File: src/rtl/seg_scan_ctrl.sv
// seg_scan_ctrl: multiplexed seven-segment scan with guard blanking and frame-synchronous double-buffered updates
module seg_scan_ctrl #(
  parameter int NUM_DIGITS   = 4,
  parameter int REFRESH_DIV  = 50000,
  parameter int BLANK_CYCLES = 16
) (
  input  logic                    clk,
  input  logic                    rst_n,
  input  logic                    load,
  input  logic [4*NUM_DIGITS-1:0] value,
  input  logic [NUM_DIGITS-1:0]   dp_in,
  input  logic                    blank_lead,
  output logic [3:0]              bcd,
  output logic [NUM_DIGITS-1:0]   an,
  output logic                    dp,
  output logic                    pending,
  output logic                    frame_done
);
  localparam int CW = REFRESH_DIV > 1 ? $clog2(REFRESH_DIV) : 1;
  localparam int IW = NUM_DIGITS > 1 ? $clog2(NUM_DIGITS) : 1;
  logic [CW-1:0] cnt, cnt_n;
  logic [IW-1:0] idx, idx_n;
  logic [4*NUM_DIGITS-1:0] disp_v, disp_v_n, shd_v;
  logic [NUM_DIGITS-1:0] disp_dp, disp_dp_n, shd_dp, supp, an_n;
  logic slot_end, wrap, show, hi_zero, dp_n;
  logic [3:0] bcd_n;
  assign slot_end = cnt == CW'(REFRESH_DIV - 1);
  assign wrap = slot_end && idx == IW'(NUM_DIGITS - 1);
  assign cnt_n = slot_end ? '0 : cnt + 1'b1;
  assign idx_n = wrap ? '0 : slot_end ? idx + 1'b1 : idx;
  assign disp_v_n = wrap ? (load ? value : pending ? shd_v : disp_v) : disp_v;
  assign disp_dp_n = wrap ? (load ? dp_in : pending ? shd_dp : disp_dp) : disp_dp;
  // outputs are computed from next-state values so they match the cycle's cnt/idx once registered
  always_comb begin
    hi_zero = 1'b1;
    supp = '0;
    for (int i = NUM_DIGITS - 1; i >= 1; i--) begin
      hi_zero = hi_zero && disp_v_n[4*i +: 4] == 4'd0;
      supp[i] = blank_lead && hi_zero;
    end
  end
  assign show = cnt_n >= CW'(BLANK_CYCLES);
  assign bcd_n = 4'(disp_v_n >> {idx_n, 2'b00});
  assign an_n = show ? ~((NUM_DIGITS'(1) << idx_n) & ~supp) : '1;
  assign dp_n = show ? ~disp_dp_n[idx_n] : 1'b1;
  always_ff @(posedge clk) begin
    if (!rst_n) begin
      cnt <= '0;
      idx <= '0;
      disp_v <= '0;
      disp_dp <= '0;
      shd_v <= '0;
      shd_dp <= '0;
      pending <= 1'b0;
      frame_done <= 1'b0;
      bcd <= '0;
      an <= '1;
      dp <= 1'b1;
    end else begin
      cnt <= cnt_n;
      idx <= idx_n;
      disp_v <= disp_v_n;
      disp_dp <= disp_dp_n;
      if (load && !wrap) begin
        shd_v <= value;
        shd_dp <= dp_in;
      end
      pending <= wrap ? 1'b0 : load ? 1'b1 : pending;
      frame_done <= wrap;
      bcd <= bcd_n;
      an <= an_n;
      dp <= dp_n;
    end
  end
endmodule

File: config.mk
export PLATFORM = asap7
export DESIGN_NAME = seg_scan_ctrl
export DESIGN_NICKNAME = d
export VERILOG_FILES = /design/src/rtl/seg_scan_ctrl.sv
export SDC_FILE = /design/constraint.sdc
export NUM_CORES = 1
export LEC_CHECK = 0
export BUFFER_PORTS_ARGS = -buffer_cell BUFx4_ASAP7_75t_R
export CORE_ASPECT_RATIO = 1.25
export CORE_MARGIN = 2
export CORE_UTILIZATION = 30
export CORNER = WC
export CTS_CLUSTER_DIAMETER = 20
export DETAILED_ROUTE_END_ITERATION = 8
export GPL_TIMING_DRIVEN = 1
export SLEW_MARGIN = 10
export SYNTH_ARGS = -nofsm -noshare
export SYNTH_HDL_FRONTEND = slang
export SYNTH_SLANG_ARGS = --single-unit
File: constraint.sdc
# times in ps, capacitances in fF
create_clock -name clk -period 1500 [get_ports clk]
set_input_delay 75 -clock clk [delete_from_list [all_inputs] [get_ports clk]]
set_output_delay 75 -clock clk [all_outputs]
set_load 2 [all_outputs]
==> out/results.tsv, run 1 <==
metric	value	unit
post-synth net total	444	
Final nets	449	
DRC	0	
iteration-0 DRC count of the detailed router	88	
total wire length	1.10	mm
CTS Hold Bufs	0	
post-route cell area	58.8	µm²
vias per cell	6.76	
Worst Path Required	1587	ps
M2 Routed Length	423	µm
Global Route Usage Sum	4.54	%
hold crit path type	input pin to flop	
Pre-antenna DRT Iters	4	
CTS tree	done	
hpwl dp	818	µm
crit-path leading delay family	simple AND/OR/NAND/NOR gates	
worst slew pin tran	248	ps
Cell Chain, Critical Path	OR4x1 -> OR3x1 -> OR4x1 -> BUFx2 -> NAND2x1 -> BUFx2 -> NAND2x1 -> OA211x2	
minimum clock period	797	ps
Pwr Total	0.0854	mW
Worst slew margin	22.4	%
Top Ports	35	
M4 wire length	77	µm
largest net degree at the start of global routing	51	
Power Dens Cells	1450	nW/µm²
number of synthesized register bits	69	
Seq/Total Area, Yosys	37.8	%
RSZ-0062 raised after global routing	no	
floorplan row count	54	
top cells by area, synth	DFFHQNx1, NAND2x1, BUFx2	
Leak	742	nW
Max IR drop VDD	362	µV
Top Metal Used	M5	
register-to-register setup slack	703	ps
H-tree depth	3	
RD Place Congestion	0.557	
crit path buf inv count	2	
worst-skew pair later-pin latency	92	ps
CTS Sinks	69	
final setup violating endpoints	0	
largest area contributor in the netlist	DFFHQNx1	
routed len/inst	2.04	µm
Sum Neg Setup Slack	0	ps
CP Launch Type	flop	
vias in the first global route	3418	
Critical-path top delay cell	NAND2x1	
largest fanout on the critical path	30	
first-pass GRT wire length	1.73	mm
clk root buf	BUFx4	
total number of vias	3639	
Yosys warning count	1	
Die Height	18.9	µm
fmax	1250	MHz
fillers	833	
run status	complete, no violations	
fin crit share	53.2	%
fraction of layout cells with a size suffix above 1	35.1	%
dpl cell area	56.8	µm²
Inserted Clock Buffers	9	
post-route ant nets	0	
Initial Utilization	30.9	%
final hold slack	34.5	ps
CTS Buffer Depth	2	
post-CTS setup buffer count	0	
Worst Setup End Kind	flop	
clock slew at reported path FFs	33	ps
Netlist cell types	40	
Max Transition Viols Final	0	
Crit path arrival time	885	ps
total of max-cap violations	0	
die footprint	301	µm²
slowest stage delay, CP	162	ps
grt total ovfl	0	
critical path class	flop to flop	
fin util	34.1	%
# diodes	0	
CTS resizes	0	
M3 wire length	540	µm
synthesized area	53.2	µm²
Die Width	15.9	µm
clock skew	6.98	ps
area grow syn2layout	10.6	%
core area	172	µm²
Hold Vio Cnt, Final	0	
Post-Syn Instances	420	
I/O Buffers	34	
Avg Inst Size Synth	0.127	µm²
area share of the largest cell type after synthesis	37.8	%
-- registers in the layout, indices dropped and copies added (netlist names), 2 cells and up --
register,cells
idx,2
shd_v,16
cnt,16
disp_dp,4
an,4
bcd,4
shd_dp,4
disp_v,16
-- final cells by class --
| type | count | area (µm²) | area share [%] |
|---|---|---|---|
| clock buffer | 15 | 1.94 | 3.30 |
| clock inverter | 1 | 0.0729 | 0.124 |
| multi-input combinational | 268 | 28.1 | 47.7 |
| sequential | 69 | 20.1 | 34.2 |
| inverter | 39 | 1.71 | 2.90 |
| timing repair buffer | 38 | 3.76 | 6.39 |
| tap | 108 | 3.15 | 5.35 |
-- per-stage QoR --
stage	worst slack, ps	cells
6_report	703	538
4_1_cts	705	538
2_1_floorplan	906	420
3_5_place_dp	711	522
5_1_grt	679	538
3_3_place_gp	721	522
-- path summary, 6_finish.rpt --
path / from / endpoint / depth (start not counted)
hold / removal: value[13] / disp_v[13] / 3
hold reg to reg: disp_v[6] / disp_v[6] / 2
setup reg to reg: cnt[0] / shd_dp[1] / 8
setup / recovery: cnt[0] / shd_dp[1] / 8
-- synthesized netlist by cell type (all sizes together) --
master   n
OA211   24
INV     39
XNOR2    6
NOR3     1
NAND2   54
AND4     8
OAI22    5
AOI22    5
OR5      7
AND3    17
OR2     13
NOR2    15
OR4      8
AO222    1
AOI221   3
DFFHQN  69
AO221    3
AND2    17
OA222    2
AO32     3
OA33     1
OA22     3
BUF     44
AND5     1
OAI21    5
AO21    10
OA21    17
OR3     26
XOR2     2
AO211    2
AOI21    9
-- cells in the final DEF, fill, tap and decap left out, types with 3 or more instances in the layout --
cell type,Yosys,routed
XNOR2x2,5,5
OR4x1,6,6
AOI21x1,9,9
BUFx4,0,43
NAND2x1,54,54
OAI21x1,5,5
INVx1,39,39
OA21x2,17,17
NOR2x1,15,15
AND4x1,5,5
BUFx2,43,4
OA22x2,3,3
OR3x1,24,24
AO21x1,9,9
OR5x1,6,6
BUFx4f,0,5
OA211x2,24,24
OAI22x1,5,5
AO32x1,3,3
AOI22x1,5,5
AND3x1,17,17
OR2x2,12,12
DFFHQNx1,69,69
AND4x2,3,3
AOI221x1,3,3
AND2x2,17,17
-- per-layer routing --
layer / global-route usage, % / vias up
M7: 0 / -
M6: 0 / 0
M5: 2.39 / 0
M4: 1.46 / 36
M3: 8.91 / 161
M2: 9.44 / 1991
M1: - / 1451
-- report_power, final --
| group | internal (mW) | leakage [nW] | switching, mW |
|---|---|---|---|
| Combinational | 0.00319 | 521 | 0.00324 |
| Sequential | 0.0438 | 185 | 0.000820 |
| Clock | 0.0186 | 35.2 | 0.0151 |
-- cell families after synthesis --
| family | count (synthesis) | synth area share, % |
|---|---|---|
| AND/OR/NAND/NOR | 167 | 28.7 |
| XOR/XNOR | 8 | 2.44 |
| flip-flops | 69 | 37.8 |
| buffers and inverters | 83 | 9.37 |
| AO/OA/AOI/OAI | 93 | 21.6 |
-- worst min-delay path, cell delays in order --
cell and delay, ps:
BUFx4 37, AOI221x1 22, NOR2x1 15
Note: power is estimated with default switching activity, not from simulation.
==> inputs of run 2 (changes only) <==
- clock period: 1500 -> 835 ps (I/O delays scaled with it)
==> out/results.tsv, run 2 (same netlist as run 1, synthesis figures left out) <==
metric	value	unit
run status	complete, no violations	
Crit path arrival time	795	ps
core area	172	µm²
combinational power share	8.3	%
DRC	0	
Die Width	15.9	µm
Global Route Usage Sum	4.57	%
final setup violating endpoints	0	
RD Place Congestion	0.576	
hold path cells	2	
total number of vias	3675	
Top Ports	35	
Initial Utilization	30.9	%
Max IR drop VDD	559	µV
Die Height	18.9	µm
worst slew pin tran	175	ps
I/O Buffers	34	
post-route ant nets	0	
Switch Pwr	0.0341	mW
total of max-cap violations	0	
RSZ-0062 raised after global routing	no	
commonest non-fill, non-tap cells in the layout	DFFHQNx1, NAND2x1, BUFx4	
vias per cell	6.82	
Leak	735	nW
iteration-0 DRC count of the detailed router	101	
CTS tree	done	
H-tree depth	3	
Critical-path top delay cell	OR4x1	
fraction of layout cells with a size suffix above 1	35.3	%
post-CTS setup buffer count	0	
sw frac	23.9	%
Sum Neg Setup Slack	0	ps
worst-skew pair later-pin latency	93	ps
hold crit path type	input pin to flop	
critical path class	flop to flop	
leading cell type in the layout, fill and taps excluded	DFFHQNx1	
Max Transition Viols Final	0	
Largest regs	cnt x16, disp_v x16, shd_v x16	
Worst Setup End Kind	flop	
# diodes	0	
CTS Sinks	69	
Final nets	450	
largest net degree at the start of global routing	51	
CTS Buffer Depth	2	
fin crit share	84.9	%
clk root buf	BUFx4	
Inserted Clock Buffers	9	
clock skew	6.68	ps
total wire length	1.10	mm
Worst Path Required	921	ps
Pre-antenna DRT Iters	4	
slowest stage delay, CP	117	ps
Int Pwr	0.108	mW
final hold slack	7.60	ps
hpwl dp	810	µm
clock slew at reported path FFs	35	ps
Power Dens Cells	2440	nW/µm²
CP Launch Type	flop	
Worst R2R Path Depth	8	
Worst slew margin	45.2	%
die footprint	301	µm²
fillers	848	
sequential share of power	56.4	%
Clk pwr share	35.4	%
Cell Chain, Critical Path	OR4x1 -> OR3x1 -> OR4x1 -> BUFx3 -> NAND2x1 -> BUFx3 -> NAND2x1 -> OA211x2	
routed len/inst	2.04	µm
floorplan row count	54	
fmax	1410	MHz
grt total ovfl	0	
first-pass GRT wire length	1.74	mm
Hold Vio Cnt, Final	0	
area grow syn2layout	10.0	%
minimum clock period	709	ps
vias in the first global route	3355	
largest fanout on the critical path	38	
==> run 2: cell count changes in the layout (fill, tap and decap cells not counted) <==
cell / change
BUFx24: -1
INVx3: +2
BUFx2: +1
BUFx3: +2
BUFx4f: -4
BUFx10: +1
==> run 2: worst paths after layout <==
check | slack (ps) | end | from
max reg2reg | 126 | shd_dp[2] | cnt[0]
max | 126 | shd_dp[2] | cnt[0]
min | 8 | shd_dp[3] | dp_in[3]
min reg2reg | 102 | disp_v[6] | disp_v[6]
==> run 2: metrics by stage <==
stage / instances / cell area [µm²] / util, % / setup slack [ps] / total power [mW]
3_3_place_gp: 522 / 56.9 / 33.0 / 143 / 0.0953
5_1_grt: 539 / 58.5 / 34.0 / 102 / 0.147
2_1_floorplan: 420 / 53.2 / - / 241 / 0.0932
6_report: 539 / 58.5 / 34.0 / 126 / 0.143
4_1_cts: 539 / 58.5 / 34.0 / 129 / 0.144
3_5_place_dp: 522 / 56.9 / 33.0 / 133 / 0.0953
==> run 2: worst max-delay path, delay by kind of cell (launching register included) <==
kind / cells / cell delay [ps]
AOI/OAI and AO/OA: 1 / 60
DFF: 1 / 111
and+or+nand+nor: 5 / 336
buffers and inverters: 2 / 181
==> run 2: repair_timing <==
| action | 4_1_cts | 5_1_grt |
|---|---|---|
| gates resized for setup | 0 | 0 |
| setup endpoints to repair | 0 | 0 |
| hold buffers | 1 | 0 |
| hold endpoints to repair | 1 | 0 |
==> run 2: final cells by class <==
cell class / instances / area (µm²) / share of cell area [%]
clock buffers: 13 / 1.39 / 2.37
clock inverters: 3 / 0.219 / 0.374
inverters: 39 / 1.71 / 2.91
multi-input cells: 268 / 28.1 / 48.0
flip-flops and latches: 69 / 20.1 / 34.4
well taps: 108 / 3.15 / 5.38
repair buffers: 39 / 3.86 / 6.60
==> run 2: routing by layer <==
metal	routed length, µm	GRT usage, %	up-vias
M1	-	-	1452
M2	429	9.86	2014
M3	526	8.65	171
M4	88	1.54	38
M5	58	2.32	0
M6	0	0	0
M7	0	0	-
==> run 2: power by group through the flow <==
| stage | sequential [mW] | combinational, mW | clock [mW] |
|---|---|---|---|
| 5_1_grt | 0.0806 | 0.0125 | 0.0541 |
| 3_3_place_gp | 0.0835 | 0.0117 | 0 |
| 6_report | 0.0806 | 0.0118 | 0.0506 |
| 3_5_place_dp | 0.0835 | 0.0118 | 0 |
| 2_1_floorplan | 0.0831 | 0.0100 | 0 |
| 4_1_cts | 0.0806 | 0.0120 | 0.0515 |
==> inputs of run 3 (changes only) <==
- clock period: 835 -> 720 ps (I/O delays scaled with it)
==> out/results.tsv, run 3 (same netlist as run 1, synthesis figures left out) <==
metric	value	unit
run status	complete, no violations	
total of max-cap violations	0	
Inserted Clock Buffers	9	
critical path class	flop to flop	
floorplan row count	54	
total number of vias	3739	
M4 wire length	74	µm
fraction of layout cells with a size suffix above 1	38.4	%
hold crit path type	input pin to flop	
dpl ws	80.6	ps
area grow syn2layout	13.5	%
Worst Setup End Kind	flop	
Max IR drop VDD	635	µV
hpwl dp	842	µm
Cell Chain, Critical Path	OR4x1 -> OR3x1 -> OR4x1 -> BUFx2 -> OR3x1 -> OA21x2 -> OA21x2 -> OA211x2 -> OAI22x1	
RD Place Congestion	0.585	
crit-path leading delay family	simple AND/OR/NAND/NOR gates	
worst-skew pair later-pin latency	92	ps
Worst slew margin	33.4	%
Worst Slack Setup Final	72.3	ps
Final nets	474	
Pre-antenna DRT Iters	4	
Max Transition Viols Final	0	
clk root buf	BUFx4	
fin util	35.0	%
leading cell type in the layout, fill and taps excluded	DFFHQNx1	
CTS resizes	0	
Sum Neg Setup Slack	0	ps
Die Height	18.9	µm
CP Launch Type	flop	
fmax	1540	MHz
M3 wire length	576	µm
post-CTS setup buffer count	0	
slowest stage delay, CP	109	ps
Global Route Usage Sum	4.65	%
Worst Path Required	787	ps
DRC	0	
RSZ-0062 raised after global routing	no	
Top Ports	35	
largest net degree at the start of global routing	51	
routed len/inst	2.01	µm
# diodes	0	
CTS Buffer Depth	2	
total wire length	1.13	mm
final setup violating endpoints	0	
CTS Hold Bufs	4	
worst slew pin tran	213	ps
post-route cell area	60.4	µm²
Power Dens Cells	2820	nW/µm²
Crit path arrival time	714	ps
Die Width	15.9	µm
die footprint	301	µm²
final cell count without fillers	561	
clock skew	6.53	ps
dpl cell area	57.4	µm²
crit path buf inv count	1	
Hold Vio Cnt, Final	0	
vias per cell	6.66	
fin crit share	90.0	%
clock slew at reported path FFs	31	ps
Pwr Total	0.170	mW
first-pass GRT wire length	1.78	mm
final hold slack	9.08	ps
iteration-0 DRC count of the detailed router	96	
Critical-path top delay cell	DFFHQNx1	
vias in the first global route	3444	
Leak	764	nW
post-route ant nets	0	
Initial Utilization	30.9	%
CTS tree	done	
core area	172	µm²
I/O Buffers	34	
grt total ovfl	0	
minimum clock period	648	ps
commonest non-fill, non-tap cells in the layout	DFFHQNx1, NAND2x1, BUFx4	
largest fanout on the critical path	20	
CTS Sinks	69	
Largest regs	cnt x16, disp_v x16, shd_v x16	
M2 Routed Length	436	µm
H-tree depth	3	
placed cell count	528	
## run 3: cell count changes in the layout (fill, tap and decap cells not counted)
cell / previous run / this run
BUFx2: 5 / 28
INVx3: 3 / 0
BUFx4f: 1 / 2
BUFx3: 2 / 1
BUFx10: 1 / 2
BUFx6f: 0 / 1
## run 3: final timing paths
path	start	to	slack (ps)	cells after the start
max reg2reg	cnt[0]	bcd[2]	72	9
min reg2reg	cnt[9]	cnt[9]	100	2
min	value[12]	shd_v[12]	9	2
max	cnt[0]	bcd[2]	72	9
## run 3: final cells by class
type,count,area (µm²)
Fill cell,829,112
Multi-Input combinational cell,268,28.1
Sequential cell,69,20.1
Timing Repair Buffer,63,5.67
Tap cell,108,3.15
Inverter,39,1.71
Clock buffer,14,1.63
## run 3: report_power, final
group	leakage (nW)	switching, mW	internal, mW
Clock	28.1	0.0301	0.0316
Combinational	550	0.00668	0.00781
Sequential	185	0.00217	0.0913
Total	764	0.0390	0.131
## run 3: worst register-to-register path: cells and delay by family (launching register included)
family / cells / stage delay (ps)
flip-flops: 1 / 109
AND/OR/NAND/NOR: 4 / 290
buffers and inverters: 1 / 79
AO/OA/AOI/OAI: 4 / 146
## run 3: layer usage
| layer | track usage [%] | part of all wire, % | vias to the layer above |
|---|---|---|---|
| M5 | 1.98 | 3.6 | 0 |
| M1 | - | - | 1498 |
| M2 | 9.68 | 39 | 2038 |
| M6 | 0 | 0 | 0 |
| M7 | 0 | 0 | - |
| M3 | 9.55 | 51 | 170 |
| M4 | 1.42 | 6.6 | 33 |
